$ cat src/rtl/seg7_pkg.sv
// seg7_pkg: symbol codes and segment patterns for the 7-segment display path.
// Shared by the calculator's display encoder and the scan decoder.
//   sym_code_t     5-bit symbol code (0-15 hex digits, 16 minus, 17 blank, 31 invalid)
//   SEG_*          active-high gfedcba patterns (bit6 = g ... bit0 = a)
//   seg7_decode()  pattern -> symbol code, SYM_INVALID for anything unknown
package seg7_pkg;

  typedef logic [4:0] sym_code_t;

  localparam sym_code_t SYM_MINUS   = 5'd16;
  localparam sym_code_t SYM_BLANK   = 5'd17;
  localparam sym_code_t SYM_INVALID = 5'd31;

  localparam logic [6:0] SEG_0     = 7'h3F;
  localparam logic [6:0] SEG_1     = 7'h06;
  localparam logic [6:0] SEG_2     = 7'h5B;
  localparam logic [6:0] SEG_3     = 7'h4F;
  localparam logic [6:0] SEG_4     = 7'h66;
  localparam logic [6:0] SEG_5     = 7'h6D;
  localparam logic [6:0] SEG_6     = 7'h7D;
  localparam logic [6:0] SEG_7     = 7'h07;
  localparam logic [6:0] SEG_8     = 7'h7F;
  localparam logic [6:0] SEG_9     = 7'h6F;
  localparam logic [6:0] SEG_A     = 7'h77;
  localparam logic [6:0] SEG_B     = 7'h7C;
  localparam logic [6:0] SEG_C     = 7'h39;
  localparam logic [6:0] SEG_D     = 7'h5E;
  localparam logic [6:0] SEG_E     = 7'h79;
  localparam logic [6:0] SEG_F     = 7'h71;
  localparam logic [6:0] SEG_MINUS = 7'h40;
  localparam logic [6:0] SEG_BLANK = 7'h00;

  function automatic sym_code_t seg7_decode(input logic [6:0] pat);
    sym_code_t code;
    case (pat)
      SEG_0:     code = 5'd0;
      SEG_1:     code = 5'd1;
      SEG_2:     code = 5'd2;
      SEG_3:     code = 5'd3;
      SEG_4:     code = 5'd4;
      SEG_5:     code = 5'd5;
      SEG_6:     code = 5'd6;
      SEG_7:     code = 5'd7;
      SEG_8:     code = 5'd8;
      SEG_9:     code = 5'd9;
      SEG_A:     code = 5'd10;
      SEG_B:     code = 5'd11;
      SEG_C:     code = 5'd12;
      SEG_D:     code = 5'd13;
      SEG_E:     code = 5'd14;
      SEG_F:     code = 5'd15;
      SEG_MINUS: code = SYM_MINUS;
      SEG_BLANK: code = SYM_BLANK;
      default:   code = SYM_INVALID;
    endcase
    return code;
  endfunction

endpackage

$ cat src/rtl/seg7_pattern_decode.sv
// seg7_pattern_decode: combinational 7-segment pattern to symbol code.
//   pattern  in   7  active-high gfedcba
//   code     out  5  symbol code (SYM_INVALID for unknown patterns)
module seg7_pattern_decode
  import seg7_pkg::*;
(
  input  logic [6:0] pattern,
  output logic [4:0] code
);

  assign code = seg7_decode(pattern);

endmodule

$ cat src/rtl/seven_seg_scan_decoder.sv
// seven_seg_scan_decoder: watches a multiplexed 7-segment scan, waits for each
// digit to settle, decodes it and publishes complete frames.
//   clk, rst_display   clock, synchronous active-high reset
//   seg_in[7:0]        dp,g,f,e,d,c,b,a (polarity set by ACTIVE_LOW)
//   digit_en_in[N-1:0] one-hot digit enable, digit 0 rightmost
//   frame_codes        symbol code of digit i in [5i+4:5i]
//   frame_dp           decimal point per digit, 1 = lit
//   frame_valid        1-cycle pulse, frame_codes/frame_dp just updated
//   frame_err          1-cycle pulse, frame discarded (missing digit or multi-drive)
// Handshake: frame_valid/frame_err are single-cycle strobes with no back-pressure;
// the published frame holds until the next frame_valid.
module seven_seg_scan_decoder
  import seg7_pkg::*;
#(
  parameter int NUM_DIGITS    = 8,
  parameter bit ACTIVE_LOW    = 1'b1,
  parameter int STABLE_CYCLES = 4
) (
  input  logic                    clk,
  input  logic                    rst_display,
  input  logic [7:0]              seg_in,
  input  logic [NUM_DIGITS-1:0]   digit_en_in,
  output logic [5*NUM_DIGITS-1:0] frame_codes,
  output logic [NUM_DIGITS-1:0]   frame_dp,
  output logic                    frame_valid,
  output logic                    frame_err
);

  localparam int IDX_W = (NUM_DIGITS > 1) ? $clog2(NUM_DIGITS) : 1;
  localparam int SMP_W = NUM_DIGITS + 8;
  localparam logic [7:0] STAB_MAX = 8'(STABLE_CYCLES);
  localparam logic [5*NUM_DIGITS-1:0] BLANK_CODES = {NUM_DIGITS{SYM_BLANK}};

  typedef enum logic {ST_SYNC, ST_ACQUIRE} state_t;

  // Sampling stage: normalised input register, previous sample, run length.
  logic [SMP_W-1:0] sample_d, sample_q, prev_d, prev_q;
  logic [7:0]       stab_cnt_d, stab_cnt_q;
  logic             cap_d, cap_q, same;

  // Frame assembly state.
  state_t                  state_d, state_q;
  logic [NUM_DIGITS-1:0]   seen_d, seen_q;
  logic [IDX_W-1:0]        last_k_d, last_k_q;
  logic [5*NUM_DIGITS-1:0] shadow_codes_d, shadow_codes_q;
  logic [NUM_DIGITS-1:0]   shadow_dp_d, shadow_dp_q;
  logic [5*NUM_DIGITS-1:0] frame_codes_d, frame_codes_q;
  logic [NUM_DIGITS-1:0]   frame_dp_d, frame_dp_q;
  logic                    frame_valid_d, frame_valid_q;
  logic                    frame_err_d, frame_err_q;

  // Captured digit (prev_q holds the sample that completed the stable run).
  logic [NUM_DIGITS-1:0] cap_en;
  logic [7:0]            cap_seg;
  logic [4:0]            cap_code;
  logic [IDX_W-1:0]      cap_k;
  logic                  cap_any, cap_multi, start_frame;

  assign cap_en  = prev_q[SMP_W-1:8];
  assign cap_seg = prev_q[7:0];

  seg7_pattern_decode u_decode (
    .pattern (cap_seg[6:0]),
    .code    (cap_code)
  );

  always_comb begin
    sample_d   = ACTIVE_LOW ? ~{digit_en_in, seg_in} : {digit_en_in, seg_in};
    prev_d     = sample_q;
    same       = (sample_q == prev_q);
    stab_cnt_d = 8'd1;
    if (same) stab_cnt_d = (stab_cnt_q == STAB_MAX) ? STAB_MAX : stab_cnt_q + 8'd1;
    // One capture per stable run: only on the cycle the count first hits the limit.
    cap_d = (stab_cnt_d == STAB_MAX) && !(same && (stab_cnt_q == STAB_MAX));
  end

  always_comb begin
    cap_any   = |cap_en;
    cap_multi = (cap_en & (cap_en - 1'b1)) != '0;
    cap_k     = '0;
    for (int i = 0; i < NUM_DIGITS; i++) begin
      if (cap_en[i]) cap_k = IDX_W'(i);
    end
  end

  always_comb begin
    state_d        = state_q;
    seen_d         = seen_q;
    last_k_d       = last_k_q;
    shadow_codes_d = shadow_codes_q;
    shadow_dp_d    = shadow_dp_q;
    frame_codes_d  = frame_codes_q;
    frame_dp_d     = frame_dp_q;
    frame_valid_d  = 1'b0;
    frame_err_d    = 1'b0;
    start_frame    = 1'b0;

    if (cap_q && cap_any) begin
      if (cap_multi) begin
        // Ghosting while synced throws the frame away; while hunting it is ignored.
        if (state_q == ST_ACQUIRE) begin
          frame_err_d = 1'b1;
          seen_d      = '0;
          state_d     = ST_SYNC;
        end
      end else if (state_q == ST_SYNC) begin
        start_frame = (cap_k == '0);
      end else if (cap_k > last_k_q) begin
        shadow_codes_d[5*int'(cap_k) +: 5] = cap_code;
        shadow_dp_d[cap_k]                 = cap_seg[7];
        seen_d[cap_k]                      = 1'b1;
        last_k_d                           = cap_k;
      end else begin
        // Index went backwards: the scan wrapped, so the previous frame is closed.
        if (&seen_q) begin
          frame_valid_d = 1'b1;
          frame_codes_d = shadow_codes_q;
          frame_dp_d    = shadow_dp_q;
        end else begin
          frame_err_d = 1'b1;
        end
        seen_d = '0;
        if (cap_k == '0) start_frame = 1'b1;
        else             state_d     = ST_SYNC;
      end

      if (start_frame) begin
        shadow_codes_d[4:0] = cap_code;
        shadow_dp_d[0]      = cap_seg[7];
        seen_d              = NUM_DIGITS'(1);
        last_k_d            = '0;
        state_d             = ST_ACQUIRE;
      end
    end
  end

  always_ff @(posedge clk) begin
    if (rst_display) begin
      sample_q       <= '0;
      prev_q         <= '0;
      stab_cnt_q     <= '0;
      cap_q          <= 1'b0;
      state_q        <= ST_SYNC;
      seen_q         <= '0;
      last_k_q       <= '0;
      shadow_codes_q <= '0;
      shadow_dp_q    <= '0;
      frame_codes_q  <= BLANK_CODES;
      frame_dp_q     <= '0;
      frame_valid_q  <= 1'b0;
      frame_err_q    <= 1'b0;
    end else begin
      sample_q       <= sample_d;
      prev_q         <= prev_d;
      stab_cnt_q     <= stab_cnt_d;
      cap_q          <= cap_d;
      state_q        <= state_d;
      seen_q         <= seen_d;
      last_k_q       <= last_k_d;
      shadow_codes_q <= shadow_codes_d;
      shadow_dp_q    <= shadow_dp_d;
      frame_codes_q  <= frame_codes_d;
      frame_dp_q     <= frame_dp_d;
      frame_valid_q  <= frame_valid_d;
      frame_err_q    <= frame_err_d;
    end
  end

  assign frame_codes = frame_codes_q;
  assign frame_dp    = frame_dp_q;
  assign frame_valid = frame_valid_q;
  assign frame_err   = frame_err_q;

endmodule
$ cat config.mk
export PLATFORM = asap7
export DESIGN_NAME = seven_seg_scan_decoder
export DESIGN_NICKNAME = d
export VERILOG_FILES = /design/src/rtl/seg7_pkg.sv /design/src/rtl/seg7_pattern_decode.sv /design/src/rtl/seven_seg_scan_decoder.sv
export SDC_FILE = /design/constraint.sdc
export NUM_CORES = 1
export LEC_CHECK = 0
export ABC_AREA = 1
export BUFFER_PORTS_ARGS = -buffer_cell BUFx3_ASAP7_75t_R
export CAP_MARGIN = 40
export CORE_MARGIN = 1.2
export CORE_UTILIZATION = 60
export CORNER = BC
export CTS_CLUSTER_SIZE = 14
export DETAILED_ROUTE_END_ITERATION = 8
export PLACE_DENSITY = 0.82
export REMOVE_ABC_BUFFERS = 1
export SETUP_SLACK_MARGIN = 15.0
export SLEW_MARGIN = 10
export SYNTH_ARGS = -nofsm -noshare
export SYNTH_HDL_FRONTEND = slang
export SYNTH_SLANG_ARGS = --single-unit
$ cat constraint.sdc
# times in ps, capacitances in fF
create_clock -name clk -period 610 [get_ports clk]
set_input_delay 61 -clock clk [delete_from_list [all_inputs] [get_ports clk]]
set_output_delay 61 -clock clk [all_outputs]
set_load 5 [all_outputs]
=== Word-level counts from Yosys, hierarchy flattened ===
Cells that the tools add are included.

* Input bits: 18
* Bits in registers: 151
* Output and inout bits: 50
* Word-level logic and storage cells: 116

* Eq/ne operators: 21
* Shift operators: 2
* Multipliers: 1
* Add/sub/neg operators: 3
* Mux-type cells: 46
* Magnitude comparators: 3
* Reductions and logical operators: 18
* Bitwise operators: 7

{| class="wikitable"
|+ Operator list
! kind !! count
|-
| $eq 7x7->1 const B || 13
|-
| $pmux 5 s18 || 1
|-
| $mux 8 || 7
|-
| $bwmux 40 || 1
|-
| $shift 5x33->40 const A || 1
|-
| $shiftx 5x33->40 || 1
|-
| $neg 6->33 || 1
|-
| $mux 3 || 10
|-
| $mux 1 || 21
|-
| $mux 5 || 4
|-
| $eq 16x16->1 || 1
|-
| $eq 8x3->1 const B || 2
|-
| $not 16->16 || 1
|-
| $eq 7x3->1 const B || 2
|-
| $eq 7x6->1 const B || 2
|-
| $reduce_and 12->1 || 1
|-
| $add 8x1->8 const B || 1
|-
| $and 8x8->8 || 1
|-
| $bwmux 8 || 1
|-
| $or 8x8->8 || 1
|-
| $reduce_and 4->1 || 2
|-
| $reduce_and 8->1 || 1
|-
| $reduce_bool 8->1 || 1
|-
| $reduce_or 8->1 || 1
|-
| 16 further kinds || 23
|}

=== Logic depth before layout (Yosys ltp) ===
Gate-level depths: netlist of the first run.

* Depth after elaboration: 16
* Mapped depth: 14

=== By module ===
From an unflattened synthesis of the first run, not the netlist that was laid out.

* Cells, all modules: 905
* Area, all modules: 118.958 um2

{| class="wikitable"
|+ By module, submodules not included
! module !! instances !! area an instance (um2) !! cells each
|-
| seven_seg_scan_decoder || 1 || 110.050 || 825
|-
| seg7_pattern_decode || 1 || 8.908 || 80
|}

=== Worst setup path after synthesis of the first run ===
Ideal clock, no wire load.

* Kind: register -> register
* From: register prev_q[13]
* To: register shadow_dp_q[1]
* Path buffers: 1
* Arrival: 251.5 ps
* Cell stages (with the launch flop): 11
* Setup slack: 343.7 ps
* Period minus slack after synthesis: 266.3 ps
* Setup time: 14.8 ps
* Cell sequence: DFFHQNx1 > NAND2x2 > INVx1 > AO21x1 > BUFx3 > AOI21x1 > OAI21x1 > NAND3x2 > NOR3x1 > AO21x1 > AOI21x1

* Longest elaborated chain between the ends: 8
* Elaborated cells between the ends (all ways): 17
* Classes of those cells: add/sub: 1; order compare: 3; mux: 6; bitwise: 2; reduce/logical: 5

{| class="wikitable"
|+ Ends and longest elaborated chain
! element !! RTL line !! RTL
|-
| from (decl) || seven_seg_scan_decoder.sv:37 || <nowiki>logic [SMP_W-1:0] sample_d, sample_q, prev_d, prev_q;</nowiki>
|-
| from (signal assigned) || seven_seg_scan_decoder.sv:154 || <nowiki>prev_q <= prev_d;</nowiki>
|-
| $mux 3 (3 in series) || seven_seg_scan_decoder.sv:82 || <nowiki>if (cap_en[i]) cap_k = IDX_W'(i);</nowiki>
|-
| $lt 3x4->1 (not written as such) or $ge 3x1->1 (tied branches) || seven_seg_scan_decoder.sv:110 || <nowiki>shadow_dp_d[cap_k] = cap_seg[7];</nowiki>
|-
| $logic_and 1x1->1 (not written as such) || seven_seg_scan_decoder.sv:110 ||
|-
| $mux 1 (not written as such) || seven_seg_scan_decoder.sv:110 ||
|-
| $demux 1 s3 || seven_seg_scan_decoder.sv:110 ||
|-
| $bwmux 8 || seven_seg_scan_decoder.sv:110 ||
|-
| to (signal assigned) || seven_seg_scan_decoder.sv:161 || <nowiki>shadow_dp_q <= shadow_dp_d;</nowiki>
|-
| to (decl) || seven_seg_scan_decoder.sv:46 || <nowiki>logic [NUM_DIGITS-1:0] shadow_dp_d, shadow_dp_q;</nowiki>
|}

Several ways; a longest one is shown, not always the timed one.
A chain may end at the register's enable or synchronous reset.

=== Worst setup path after layout of the first run ===
* From: register prev_q[13]
* To: register frame_codes_q[32], in the netlist frame_codes[32]

* Longest elaborated chain between the ends: 6
* Elaborated cells between the ends (all ways): 12
* Classes of those cells: add/sub: 1; order compare: 1; mux: 3; bitwise: 3; reduce/logical: 4

{| class="wikitable"
|+ Ends and longest elaborated chain
! element !! RTL line !! RTL
|-
| parallel branches: the longest is 5 deep, another holds $sub 8x1->8 || - ||
|-
| $reduce_and 12->1 (no line) (*) || - ||
|-
| to (signal assigned) || seven_seg_scan_decoder.sv:162 || <nowiki>frame_codes_q <= frame_codes_d;</nowiki>
|-
| to (decl) || seven_seg_scan_decoder.sv:47 || <nowiki>logic [5*NUM_DIGITS-1:0] frame_codes_d, frame_codes_q;</nowiki>
|}

Mark *: on every way between the ends.

==> flow_metrics.env, run 1 <==
export IMPL_dieArea_sq_um=253
export IMPL_rsz0062_at_grt="false"
export IMPL_yosysSeqAreaShare_pct=40.3
export IMPL_synth_seq_cells=151
export IMPL_viasPerCell=6.36
export IMPL_power_density_mw_per_mm2=7550
export IMPL_async_flop_share_pct=0
export IMPL_maxSlewViolCount=0
export IMPL_finalCritPeriodShare_pct=57.4
export IMPL_synth_area_sq_um=109
export IMPL_rows=49
export IMPL_grt_overflow=0
export IMPL_root_buffer="BUFx4"
export IMPL_final_nets=946
export IMPL_synth_distinct_cells=32
export IMPL_synth_avg_cell_area_sq_um=0.127
export IMPL_worst_setup_path_start_kind="flip-flop"
export IMPL_fin_cells=1039
export IMPL_gp_congestion=0.593
export IMPL_finalSetupTns_ps=0
export IMPL_grt_pass1_wl_microns=2830
export IMPL_m4_length_microns=112
export IMPL_post_cts_setup_buffers=0
export IMPL_setup_violations_final=0
export IMPL_io_buffers=67
export IMPL_num_io_pins=68
export IMPL_wl_m3_microns=859
export IMPL_grtUsageTotal_pct=8.55
export IMPL_wl_per_cell_microns=1.64
export IMPL_cts_htree_levels=4
export IMPL_vias=6606
export IMPL_tightest_slew_ps=192
export IMPL_fmax_mhz=2850
export IMPL_drt_initial_drc_count=140
export IMPL_cap_viol_max_count=0
export IMPL_drive_gt1_share_pct=24.3
export IMPL_cts_resized=0
export IMPL_num_antenna_cells=0
export IMPL_yosys_warnings=1
export IMPL_dpl_cell_count=995
export IMPL_drt_wl_total_microns=1700
export IMPL_layout_common_cells="DFFHQNx1, INVx1, NOR2x1"
export IMPL_drc=0
export IMPL_outcome="completed"
export IMPL_slew_headroom_pct=40.0
export IMPL_critPathRequiredTime_ps=662
export IMPL_cts_made_buffers=17
export IMPL_first_pass_iters=4
export IMPL_hold_violations=0
export IMPL_critical_path_class="flip-flop to flip-flop"
export IMPL_syn2layout_area_growth_pct=14.1
export IMPL_crit_arrival_ps=402
export IMPL_clock_sinks=151
export IMPL_ant_nets=0
export IMPL_dieHeight_microns=15.9
export IMPL_path_clk_slew_ps=14
export IMPL_core_sq_um=178
export IMPL_dpl_hpwl_microns=1220
export IMPL_syn_inst=863
export IMPL_grt_pass1_vias=6234
export IMPL_fillers=908
export IMPL_floorplan_initialDensity_pct=61.5
export IMPL_end_kind="flip-flop"
export IMPL_hold_slack_ps=2.68
export IMPL_crit_fanout=54
export IMPL_min_period_ps=350
export IMPL_synth_flop_cell="DFFHQNx1"
export IMPL_final_common_cell="DFFHQNx1"
export IMPL_hold_class="input pin to flip-flop"
export IMPL_die_width_microns=15.9
export IMPL_tritoncts="done"
export IMPL_clk_path_buf_depth=2
export IMPL_routedLengthm2_microns=679
export IMPL_grt_start_max_net_pins=55
export IMPL_skew_ps=5.09
export IMPL_clk_latency_ps=63
export IMPL_power_leakage_nw=80.1
export IMPL_ir_drop_v=0.00283
[stage by stage]
stage          setup slack [ps]  total power [mW]  util [%]  instance area [sq um]
2_1_floorplan              94.5             0.464         -                    106
6_report                    260             0.942      70.2                    125
3_5_place_dp                279             0.476      65.2                    116
4_1_cts                     283             0.944      69.9                    124
5_1_grt                     258             0.959      70.2                    125
3_3_place_gp                261             0.475      64.9                    115
[cell families (layout without fill, tap and decap cells)]
family                 count (synthesis)  count (layout)  share of synthesized area [%]
XOR/XNOR                              22              22                           3.23
AND/OR/NAND/NOR                      319             319                           28.7
buffers and inverters                189             267                           8.91
AO/OA/AOI/OAI                        182             182                           18.9
flip-flops                           151             151                           40.3
[cells in the mapped netlist (8+ instances only)]
cell type	count	area [sq um]
AND2x2	54	4.72
AND3x1	11	0.962
AND4x1	8	0.816
AO21x1	25	2.19
AOI21x1	73	8.51
BUFx2	24	1.75
BUFx3	11	0.962
DFFHQNx1	151	44.0
INVx1	149	6.52
NAND2x1	72	6.30
NAND3x1	17	2.73
NOR2x1	118	10.3
NOR3x1	19	3.05
OA21x2	14	1.43
OAI21x1	60	7.00
XNOR2x2	15	2.41
[where the power goes]
part	total, mW	switching [mW]	internal, mW
sequential	0.382	0.00562	0.376
combinational	0.0848	0.0553	0.0295
clock	0.476	0.169	0.307
[worst max-delay path, cell delays in order, from the launching register on]
cell      delay, ps
DFFHQNx1         54
NAND2x2          20
INVx1            13
AO21x1           37
AOI21x1          17
OAI21x1          17
NAND2x1          18
NAND2x2          32
BUFx3            34
BUFx16f          22
AND2x2           33
NOR2x1            8
[worst paths after layout]
| path | from | endpoint | slack [ps] | cells after the start |
|---|---|---|---|---|
| max | prev_q[13] | frame_codes[32] | 260 | 11 |
| min | digit_en_in[7] | prev_d[15] | 3 | 2 |
| max reg2reg | prev_q[13] | frame_codes[32] | 260 | 11 |
| min reg2reg | seen_q[0] | seen_q[0] | 35 | 1 |
[sequential cells by signal (all words and copies together) (netlist names), 3 cells and up]
register and count:
prev_d 16, stab_cnt_q 8, frame_codes 40, shadow_codes_q 40
frame_dp 8, seen_q 8, shadow_dp_q 8, last_k_q 3
prev_q 16
[layout make-up]
| class | count | area [sq um] | share of cell area (%) |
|---|---|---|---|
| multi-input combinational | 523 | 55.7 | 44.6 |
| sequential | 151 | 44.0 | 35.3 |
| timing repair buffer | 84 | 7.70 | 6.17 |
| inverter | 151 | 6.65 | 5.33 |
| clock buffer | 24 | 6.23 | 4.99 |
| tap | 98 | 2.86 | 2.29 |
| clock inverter | 8 | 1.69 | 1.36 |
[what timing repair did]
action	CTS	global route
endpoints found under the setup margin	0	0
hold buffers	5	7
endpoints found under the hold margin	5	7
[layer usage]
layer / up-vias / GRT usage, % / share of wire, %
M7: - / 0 / 0
M1: 2810 / - / -
M6: 0 / 0 / 0
M5: 2 / 2.60 / 2.8
M2: 3500 / 18.5 / 40
M3: 234 / 18.0 / 51
M4: 60 / 2.41 / 6.6
No activity file was read; power rests on OpenSTA's default activity.
==> inputs of run 2 (changes only) <==
--- a/config.mk
+++ b/config.mk
@@ -9,11 +9,11 @@
 export BUFFER_PORTS_ARGS = -buffer_cell BUFx3_ASAP7_75t_R
 export CAP_MARGIN = 40
 export CORE_MARGIN = 1.2
-export CORE_UTILIZATION = 60
+export CORE_UTILIZATION = 54
 export CORNER = BC
 export CTS_CLUSTER_SIZE = 14
 export DETAILED_ROUTE_END_ITERATION = 8
-export PLACE_DENSITY = 0.82
+export PLACE_DENSITY = 0.78
 export REMOVE_ABC_BUFFERS = 1
 export SETUP_SLACK_MARGIN = 15.0
 export SLEW_MARGIN = 10
==> constraint.sdc (replaced) <==
# times in ps, capacitances in fF
create_clock -name clk -period 290 [get_ports clk]
set_input_delay 29 -clock clk [delete_from_list [all_inputs] [get_ports clk]]
set_output_delay 29 -clock clk [all_outputs]
set_load 5 [all_outputs]
==> run 2 against run 1 <==
Compared with the run above: register-to-register slack worse by 240 ps; critical path depth down 2; utilization down 5.7 points; cell count up 7.1%; via count up 3.7%; combinational power up 140%; power up 89%; sequential cell count unchanged; critical endpoint is now frame_dp[3]; maximum frequency up 30%.
==> flow_metrics.env, run 2 (synthesized netlist as in run 1, its figures left out) <==
export IMPL_setup_violations_final=0
export IMPL_cts_made_buffers=17
export IMPL_power_total_mw=1.78
export IMPL_final_nets=1015
export IMPL_outcome="completed"
export IMPL_crit_arrival_ps=323
export IMPL_crit_top_cell="NAND2x2"
export IMPL_cts_htree_levels=4
export IMPL_cap_viol_max_count=0
export IMPL_path_clk_slew_ps=13
export IMPL_power_leakage_nw=82.6
export IMPL_crit_fanout=33
export IMPL_clock_sinks=151
export IMPL_worst_setup_path_start_kind="flip-flop"
export IMPL_dieArea_sq_um=277
export IMPL_layout_common_cells="INVx1, DFFHQNx1, NOR2x1"
export IMPL_floorplan_initialDensity_pct=55.1
export IMPL_gp_congestion=0.582
export IMPL_drc=0
export IMPL_grt_start_max_net_pins=45
export IMPL_tritoncts="done"
export IMPL_routedLengthm2_microns=733
export IMPL_cp_cell_sequence="NAND2x2 -> NOR2x2 -> AO21x1 -> INVx1 -> AND3x1 -> NAND2x2 -> BUFx6f -> AND2x2 -> NOR2x1"
export IMPL_die_width_microns=16.6
export IMPL_critical_path_class="flip-flop to flip-flop"
export IMPL_ant_nets=0
export IMPL_drt_wl_total_microns=1760
export IMPL_vias=6848
export IMPL_viasPerCell=6.15
export IMPL_io_buffers=67
export IMPL_end_kind="flip-flop"
export IMPL_clk_path_buf_depth=2
export IMPL_crit_slowest_cell="DFFHQNx2"
export IMPL_final_common_cell="INVx1"
export IMPL_hold_class="input pin to flip-flop"
export IMPL_rows=52
export IMPL_fin_cells=1113
export IMPL_syn2layout_area_growth_pct=17.0
export IMPL_dieHeight_microns=16.6
export IMPL_wl_per_cell_microns=1.58
export IMPL_drt_initial_drc_count=120
export IMPL_finalSetupTns_ps=0
export IMPL_dpl_hpwl_microns=1280
export IMPL_core_sq_um=199
export IMPL_m4_length_microns=118
export IMPL_maxSlewViolCount=0
export IMPL_wl_m3_microns=869
export IMPL_grtUsageTotal_pct=8.11
export IMPL_clk_latency_ps=64
export IMPL_first_pass_iters=4
export IMPL_root_buffer="BUFx4"
export IMPL_slew_headroom_pct=72.2
export IMPL_num_antenna_cells=0
export IMPL_drive_gt1_share_pct=30.1
export IMPL_slowest_delay_ps=50
export IMPL_rsz0062_at_grt="false"
export IMPL_num_io_pins=68
export IMPL_tightest_slew_ps=89.0
export IMPL_dpl_cell_count=1025
export IMPL_grt_pass1_wl_microns=2990
export IMPL_ir_drop_v=0.00547
export IMPL_finalCritPeriodShare_pct=93.2
export IMPL_grt_pass1_vias=6487
export IMPL_fmax_mhz=3700
export IMPL_grt_overflow=0
export IMPL_critPathRequiredTime_ps=342
export IMPL_skew_ps=6.12
export IMPL_hold_violations=0
export IMPL_min_period_ps=270
export IMPL_power_density_mw_per_mm2=13900
==> run 2: cell count changes in the layout (fill, tap and decap cells not counted), moves of 2 or more <==
cell / change
BUFx16f: -2
DFFHQNx1: -5
INVx3: +3
INVx6: -2
CKINVDCx5p33: -3
BUFx2: +40
BUFx3: +29
INVx5: +2
DFFHQNx2: +5
BUFx6f: +4
BUFx24: -5
==> run 2: path summary, 6_finish.rpt <==
path | endpoint | cells past startpoint | startpoint | slack, ps
max | frame_dp[3] | 9 | prev_q[12] | 20
min reg2reg | prev_q[8] | 1 | prev_d[8] | 34
max reg2reg | frame_dp[3] | 9 | prev_q[12] | 20
min | prev_d[11] | 5 | digit_en_in[3] | 3
==> run 2: what timing repair did <==
item                       in CTS  in global routing
hold endpoints to repair       29                  1
setup endpoints to repair       0                 12
setup buffers                   0                  7
gates resized for setup         0                  7
hold buffers                   49                  1
==> run 2: per-stage QoR <==
| stage | hold WS, ps | utilization, % | setup WS (ps) | cell area, sq um |
|---|---|---|---|---|
| after floorplan | 23.7 | - | -225 | 106 |
| after global placement | 34.0 | 59.4 | 22.2 | 118 |
| after detailed placement | 34.7 | 59.4 | 18.9 | 118 |
| after CTS | 1.66 | 63.9 | 19.1 | 127 |
| after global routing | 0.450 | 64.4 | 15.5 | 128 |
| final | 2.61 | 64.4 | 19.8 | 128 |
==> run 2: layer usage <==
metal  vias up  share of wire [%]  GRT usage [%]
M3         233                 49           16.1
M1        2946                  -              -
M6           0                  0              0
M2        3610                 42           18.5
M7           -                  0              0
M5           0                2.3           2.04
M4          59                6.7           2.79
==> run 2: cell type report <==
type,count,area (sq um)
Clock buffer,23,4.53
Clock inverter,8,0.919
Fill cell,1013,70.7
Inverter,151,6.65
Multi-Input combinational cell,523,55.8
Sequential cell,151,44.1
Tap cell,104,3.03
Timing Repair Buffer,153,12.9
==> run 2: where the power goes <==
part / switching [mW] / internal [mW]
clock network: 0.322 / 0.453
registers: 0.0104 / 0.792
logic: 0.123 / 0.0788
==> run 2: worst max-delay path, delay by kind of cell, from the launching register on <==
kind                   cells  cell delay (ps)
buffers and inverters      2               48
and+or+nand+nor            6              118
DFF                        1               50
AOI/OAI and AO/OA          1               24
==> inputs of run 3 (changes only) <==
--- a/config.mk
+++ b/config.mk
@@ -9,14 +9,16 @@
 export BUFFER_PORTS_ARGS = -buffer_cell BUFx3_ASAP7_75t_R
 export CAP_MARGIN = 40
 export CORE_MARGIN = 1.2
-export CORE_UTILIZATION = 54
+export CORE_UTILIZATION = 55
 export CORNER = BC
 export CTS_CLUSTER_SIZE = 14
 export DETAILED_ROUTE_END_ITERATION = 8
-export PLACE_DENSITY = 0.78
+export PLACE_DENSITY = 0.79
 export REMOVE_ABC_BUFFERS = 1
 export SETUP_SLACK_MARGIN = 15.0
 export SLEW_MARGIN = 10
 export SYNTH_ARGS = -nofsm -noshare
 export SYNTH_HDL_FRONTEND = slang
+export SYNTH_HIERARCHICAL = 1
+export SYNTH_MINIMUM_KEEP_SIZE = 0
 export SYNTH_SLANG_ARGS = --single-unit
==> run 3 against run 2 <==
Compared with the run above: synthesized area increased by 8.8%; via count is 3.7% higher; maximum frequency rose by 1.3%; clock skew decreased by 1.6 ps.
==> flow_metrics.env, run 3 <==
export IMPL_outcome="completed"
export IMPL_hold_slack_ps=3.08
export IMPL_synth_compound_area_share_pct=15.0
export IMPL_grt_overflow=0
export IMPL_path_clk_slew_ps=13
export IMPL_synth_common_cells="DFFHQNx1, INVx1, NOR2x1"
export IMPL_synth_top_area_share_pct=37.0
export IMPL_die_width_microns=17.1
export IMPL_ir_drop_v=0.00574
export IMPL_clk_latency_ps=63
export IMPL_dpl_cell_count=1062
export IMPL_synth_distinct_cells=36
export IMPL_io_buffers=67
export IMPL_floorplan_initialDensity_pct=56.8
export IMPL_syn2layout_area_growth_pct=15.2
export IMPL_setup_violations_final=0
export IMPL_ff2ff_setup_slack_ps=23
export IMPL_yosysSeqAreaShare_pct=37.0
export IMPL_crit_fanout=8
export IMPL_grt_start_max_net_pins=40
export IMPL_tritoncts="done"
export IMPL_yosys_warnings=33
export IMPL_first_pass_iters=3
export IMPL_drt_wl_total_microns=1850
export IMPL_layout_common_cells="DFFHQNx1, INVx1, NOR2x1"
export IMPL_dpl_hpwl_microns=1320
export IMPL_num_antenna_cells=0
export IMPL_num_io_pins=68
export IMPL_yosys_area_top_type="DFFHQNx1"
export IMPL_regToRegEndpoint="seen_q[1]"
export IMPL_ys_top_cells_by_area="DFFHQNx1, OAI21x1, NOR2x1, NAND3x1, INVx1"
export IMPL_rr_startpoint="prev_q[10]"
export IMPL_holdCritStartpoint="rst_display"
export IMPL_worst_setup_path_start_kind="flip-flop"
export IMPL_clock_sinks=151
export IMPL_viasPerCell=6.18
export IMPL_clk_path_buf_depth=2
export IMPL_root_buffer="BUFx4"
export IMPL_dieHeight_microns=17.1
export IMPL_fmax_mhz=3750
export IMPL_min_period_ps=267
export IMPL_synth_flop_cell="DFFHQNx1"
export IMPL_final_common_cell="DFFHQNx1"
export IMPL_crit_arrival_ps=315
export IMPL_rsz0062_at_grt="true"
export IMPL_m4_length_microns=101
export IMPL_tightest_slew_ps=145
export IMPL_skew_ps=4.47
export IMPL_synth_fa_ha_area_share_pct=0
export IMPL_routedLengthm2_microns=751
export IMPL_cap_viol_max_count=0
export IMPL_core_sq_um=209
export IMPL_synth_simple_area_share_pct=35.5
export IMPL_finalCritPeriodShare_pct=92.0
export IMPL_end_kind="flip-flop"
export IMPL_final_nets=1049
export IMPL_vias=7104
export IMPL_async_flop_share_pct=0
export IMPL_maxSlewViolCount=0
export IMPL_grt_pass1_vias=6808
export IMPL_power_leakage_nw=92.0
export IMPL_synth_seq_cells=151
export IMPL_gp_congestion=0.579
export IMPL_final_area_sq_um=137
export IMPL_hold_class="input pin to flip-flop"
export IMPL_drc=0
export IMPL_critPathBufInv=3
export IMPL_crit_top_cell="AO21x1"
export IMPL_wl_per_cell_microns=1.61
export IMPL_grt_pass1_wl_microns=3120
export IMPL_crit_slowest_cell="DFFHQNx1"
export IMPL_synth_avg_cell_area_sq_um=0.131
export IMPL_synth_area_sq_um=119
export IMPL_hold_end="prev_d[1]"
export IMPL_critical_path_class="flip-flop to flip-flop"
export IMPL_cts_made_buffers=17
export IMPL_cp_cell_sequence="AND2x2 -> OAI21x1 -> INVx2 -> NAND2x1 -> NOR2x1 -> INVx1 -> AO21x1 -> INVx3 -> AO21x1 -> AOI21x1"
export IMPL_fin_util_pct=65.4
export IMPL_slew_headroom_pct=54.6
export IMPL_hold_violations=0
export IMPL_yosysMostFrequentCell="DFFHQNx1"
export IMPL_crit_family="compound AO/OA/AOI/OAI gates"
export IMPL_dieArea_sq_um=293
export IMPL_drt_initial_drc_count=104
export IMPL_power_density_mw_per_mm2=13900
export IMPL_drive_gt1_share_pct=34.4
export IMPL_rows=53
export IMPL_routed_top_layer="M5"
export IMPL_wl_m3_microns=950
export IMPL_rr_worst_depth=10
export IMPL_fin_cells=1150
export IMPL_cts_htree_levels=4
export IMPL_synth_comb_area_leader="simple AND/OR/NAND/NOR gates"
export IMPL_place_area_sq_um=127
export IMPL_min_path_cells=4
export IMPL_critPathRequiredTime_ps=339
export IMPL_grtUsageTotal_pct=7.94
export IMPL_syn_inst=905
export IMPL_ant_nets=0
export IMPL_synth_xor_xnor_area_share_pct=2.70
export IMPL_slowest_delay_ps=48
## run 3: cell types whose count changed in the layout (fill, tap and decap cells not counted), moves of 9 or more
cell and change:
AO21x1 -19, NAND2x1 -28, INVx1 -16, NOR2x1 +10
NAND3x1 +38, AOI21x1 -48, AND2x4 +22, NOR2x2 +25
OAI21x1 +45, NOR3x1 -9
## run 3: cell type report
class,instances,area [sq um]
Clock buffer,27,5.80
Multi-Input combinational cell,559,63.4
Inverter,147,6.77
Tap cell,106,3.09
Clock inverter,5,0.467
Timing Repair Buffer,155,13.5
Fill cell,1007,72.4
Sequential cell,151,44.0
## run 3: power by group
part,switching (mW),internal [mW]
sequential,0.00768,0.791
combinational,0.134,0.0770
clock,0.324,0.573
total,0.466,1.44
## run 3: how the worst max path moves through the flow
stage,cells after the start,startpoint,end,slack (ps)
2_1_floorplan,9,prev_q[15],frame_codes[1],-176
3_3_place_gp,11,prev_q[4],shadow_codes_q[36],22
3_5_place_dp,11,prev_q[4],shadow_codes_q[36],18
4_1_cts,11,prev_q[4],shadow_codes_q[36],20
5_1_grt,9,prev_q[13],shadow_codes_q[9],14
6_report,10,prev_q[10],seen_q[1],23
## run 3: layer usage
layer | vias to the layer above | GRT usage [%]
M7 | - | 0
M6 | 0 | 0
M5 | 0 | 2.20
M4 | 51 | 2.26
M3 | 220 | 16.4
M2 | 3779 | 17.7
M1 | 3054 | -
## run 3: per-stage QoR
step                setup slack [ps]  power, mW  setup TNS [ps]
floorplan                       -176       1.02          -14969
global placement                21.6       1.02               0
detailed placement              18.0       1.02               0
CTS                             19.7       1.91               0
global route                    14.4       1.95               0
finish                          23.3       1.91               0
## run 3: kinds of logic (layout without fill, tap and decap cells)
family                    after synthesis  after routing
xor gates and xnor gates               20             20
buffers and inverters                 195            334
and+or+nand+nor                       384            384
AOI/OAI and AO/OA                     155            155
DFF                                   151            151
## run 3: tightest hold or removal path: stages
cell and delay [ps]:
BUFx2 10, BUFx3 17, NOR2x1 8, BUFx2 13
## run 3: what timing repair did
action,in CTS,in global routing
resized for setup,0,1
setup endpoints to repair,0,25
setup buffers,0,6
hold buffers,50,0
endpoints found under the hold margin,20,0
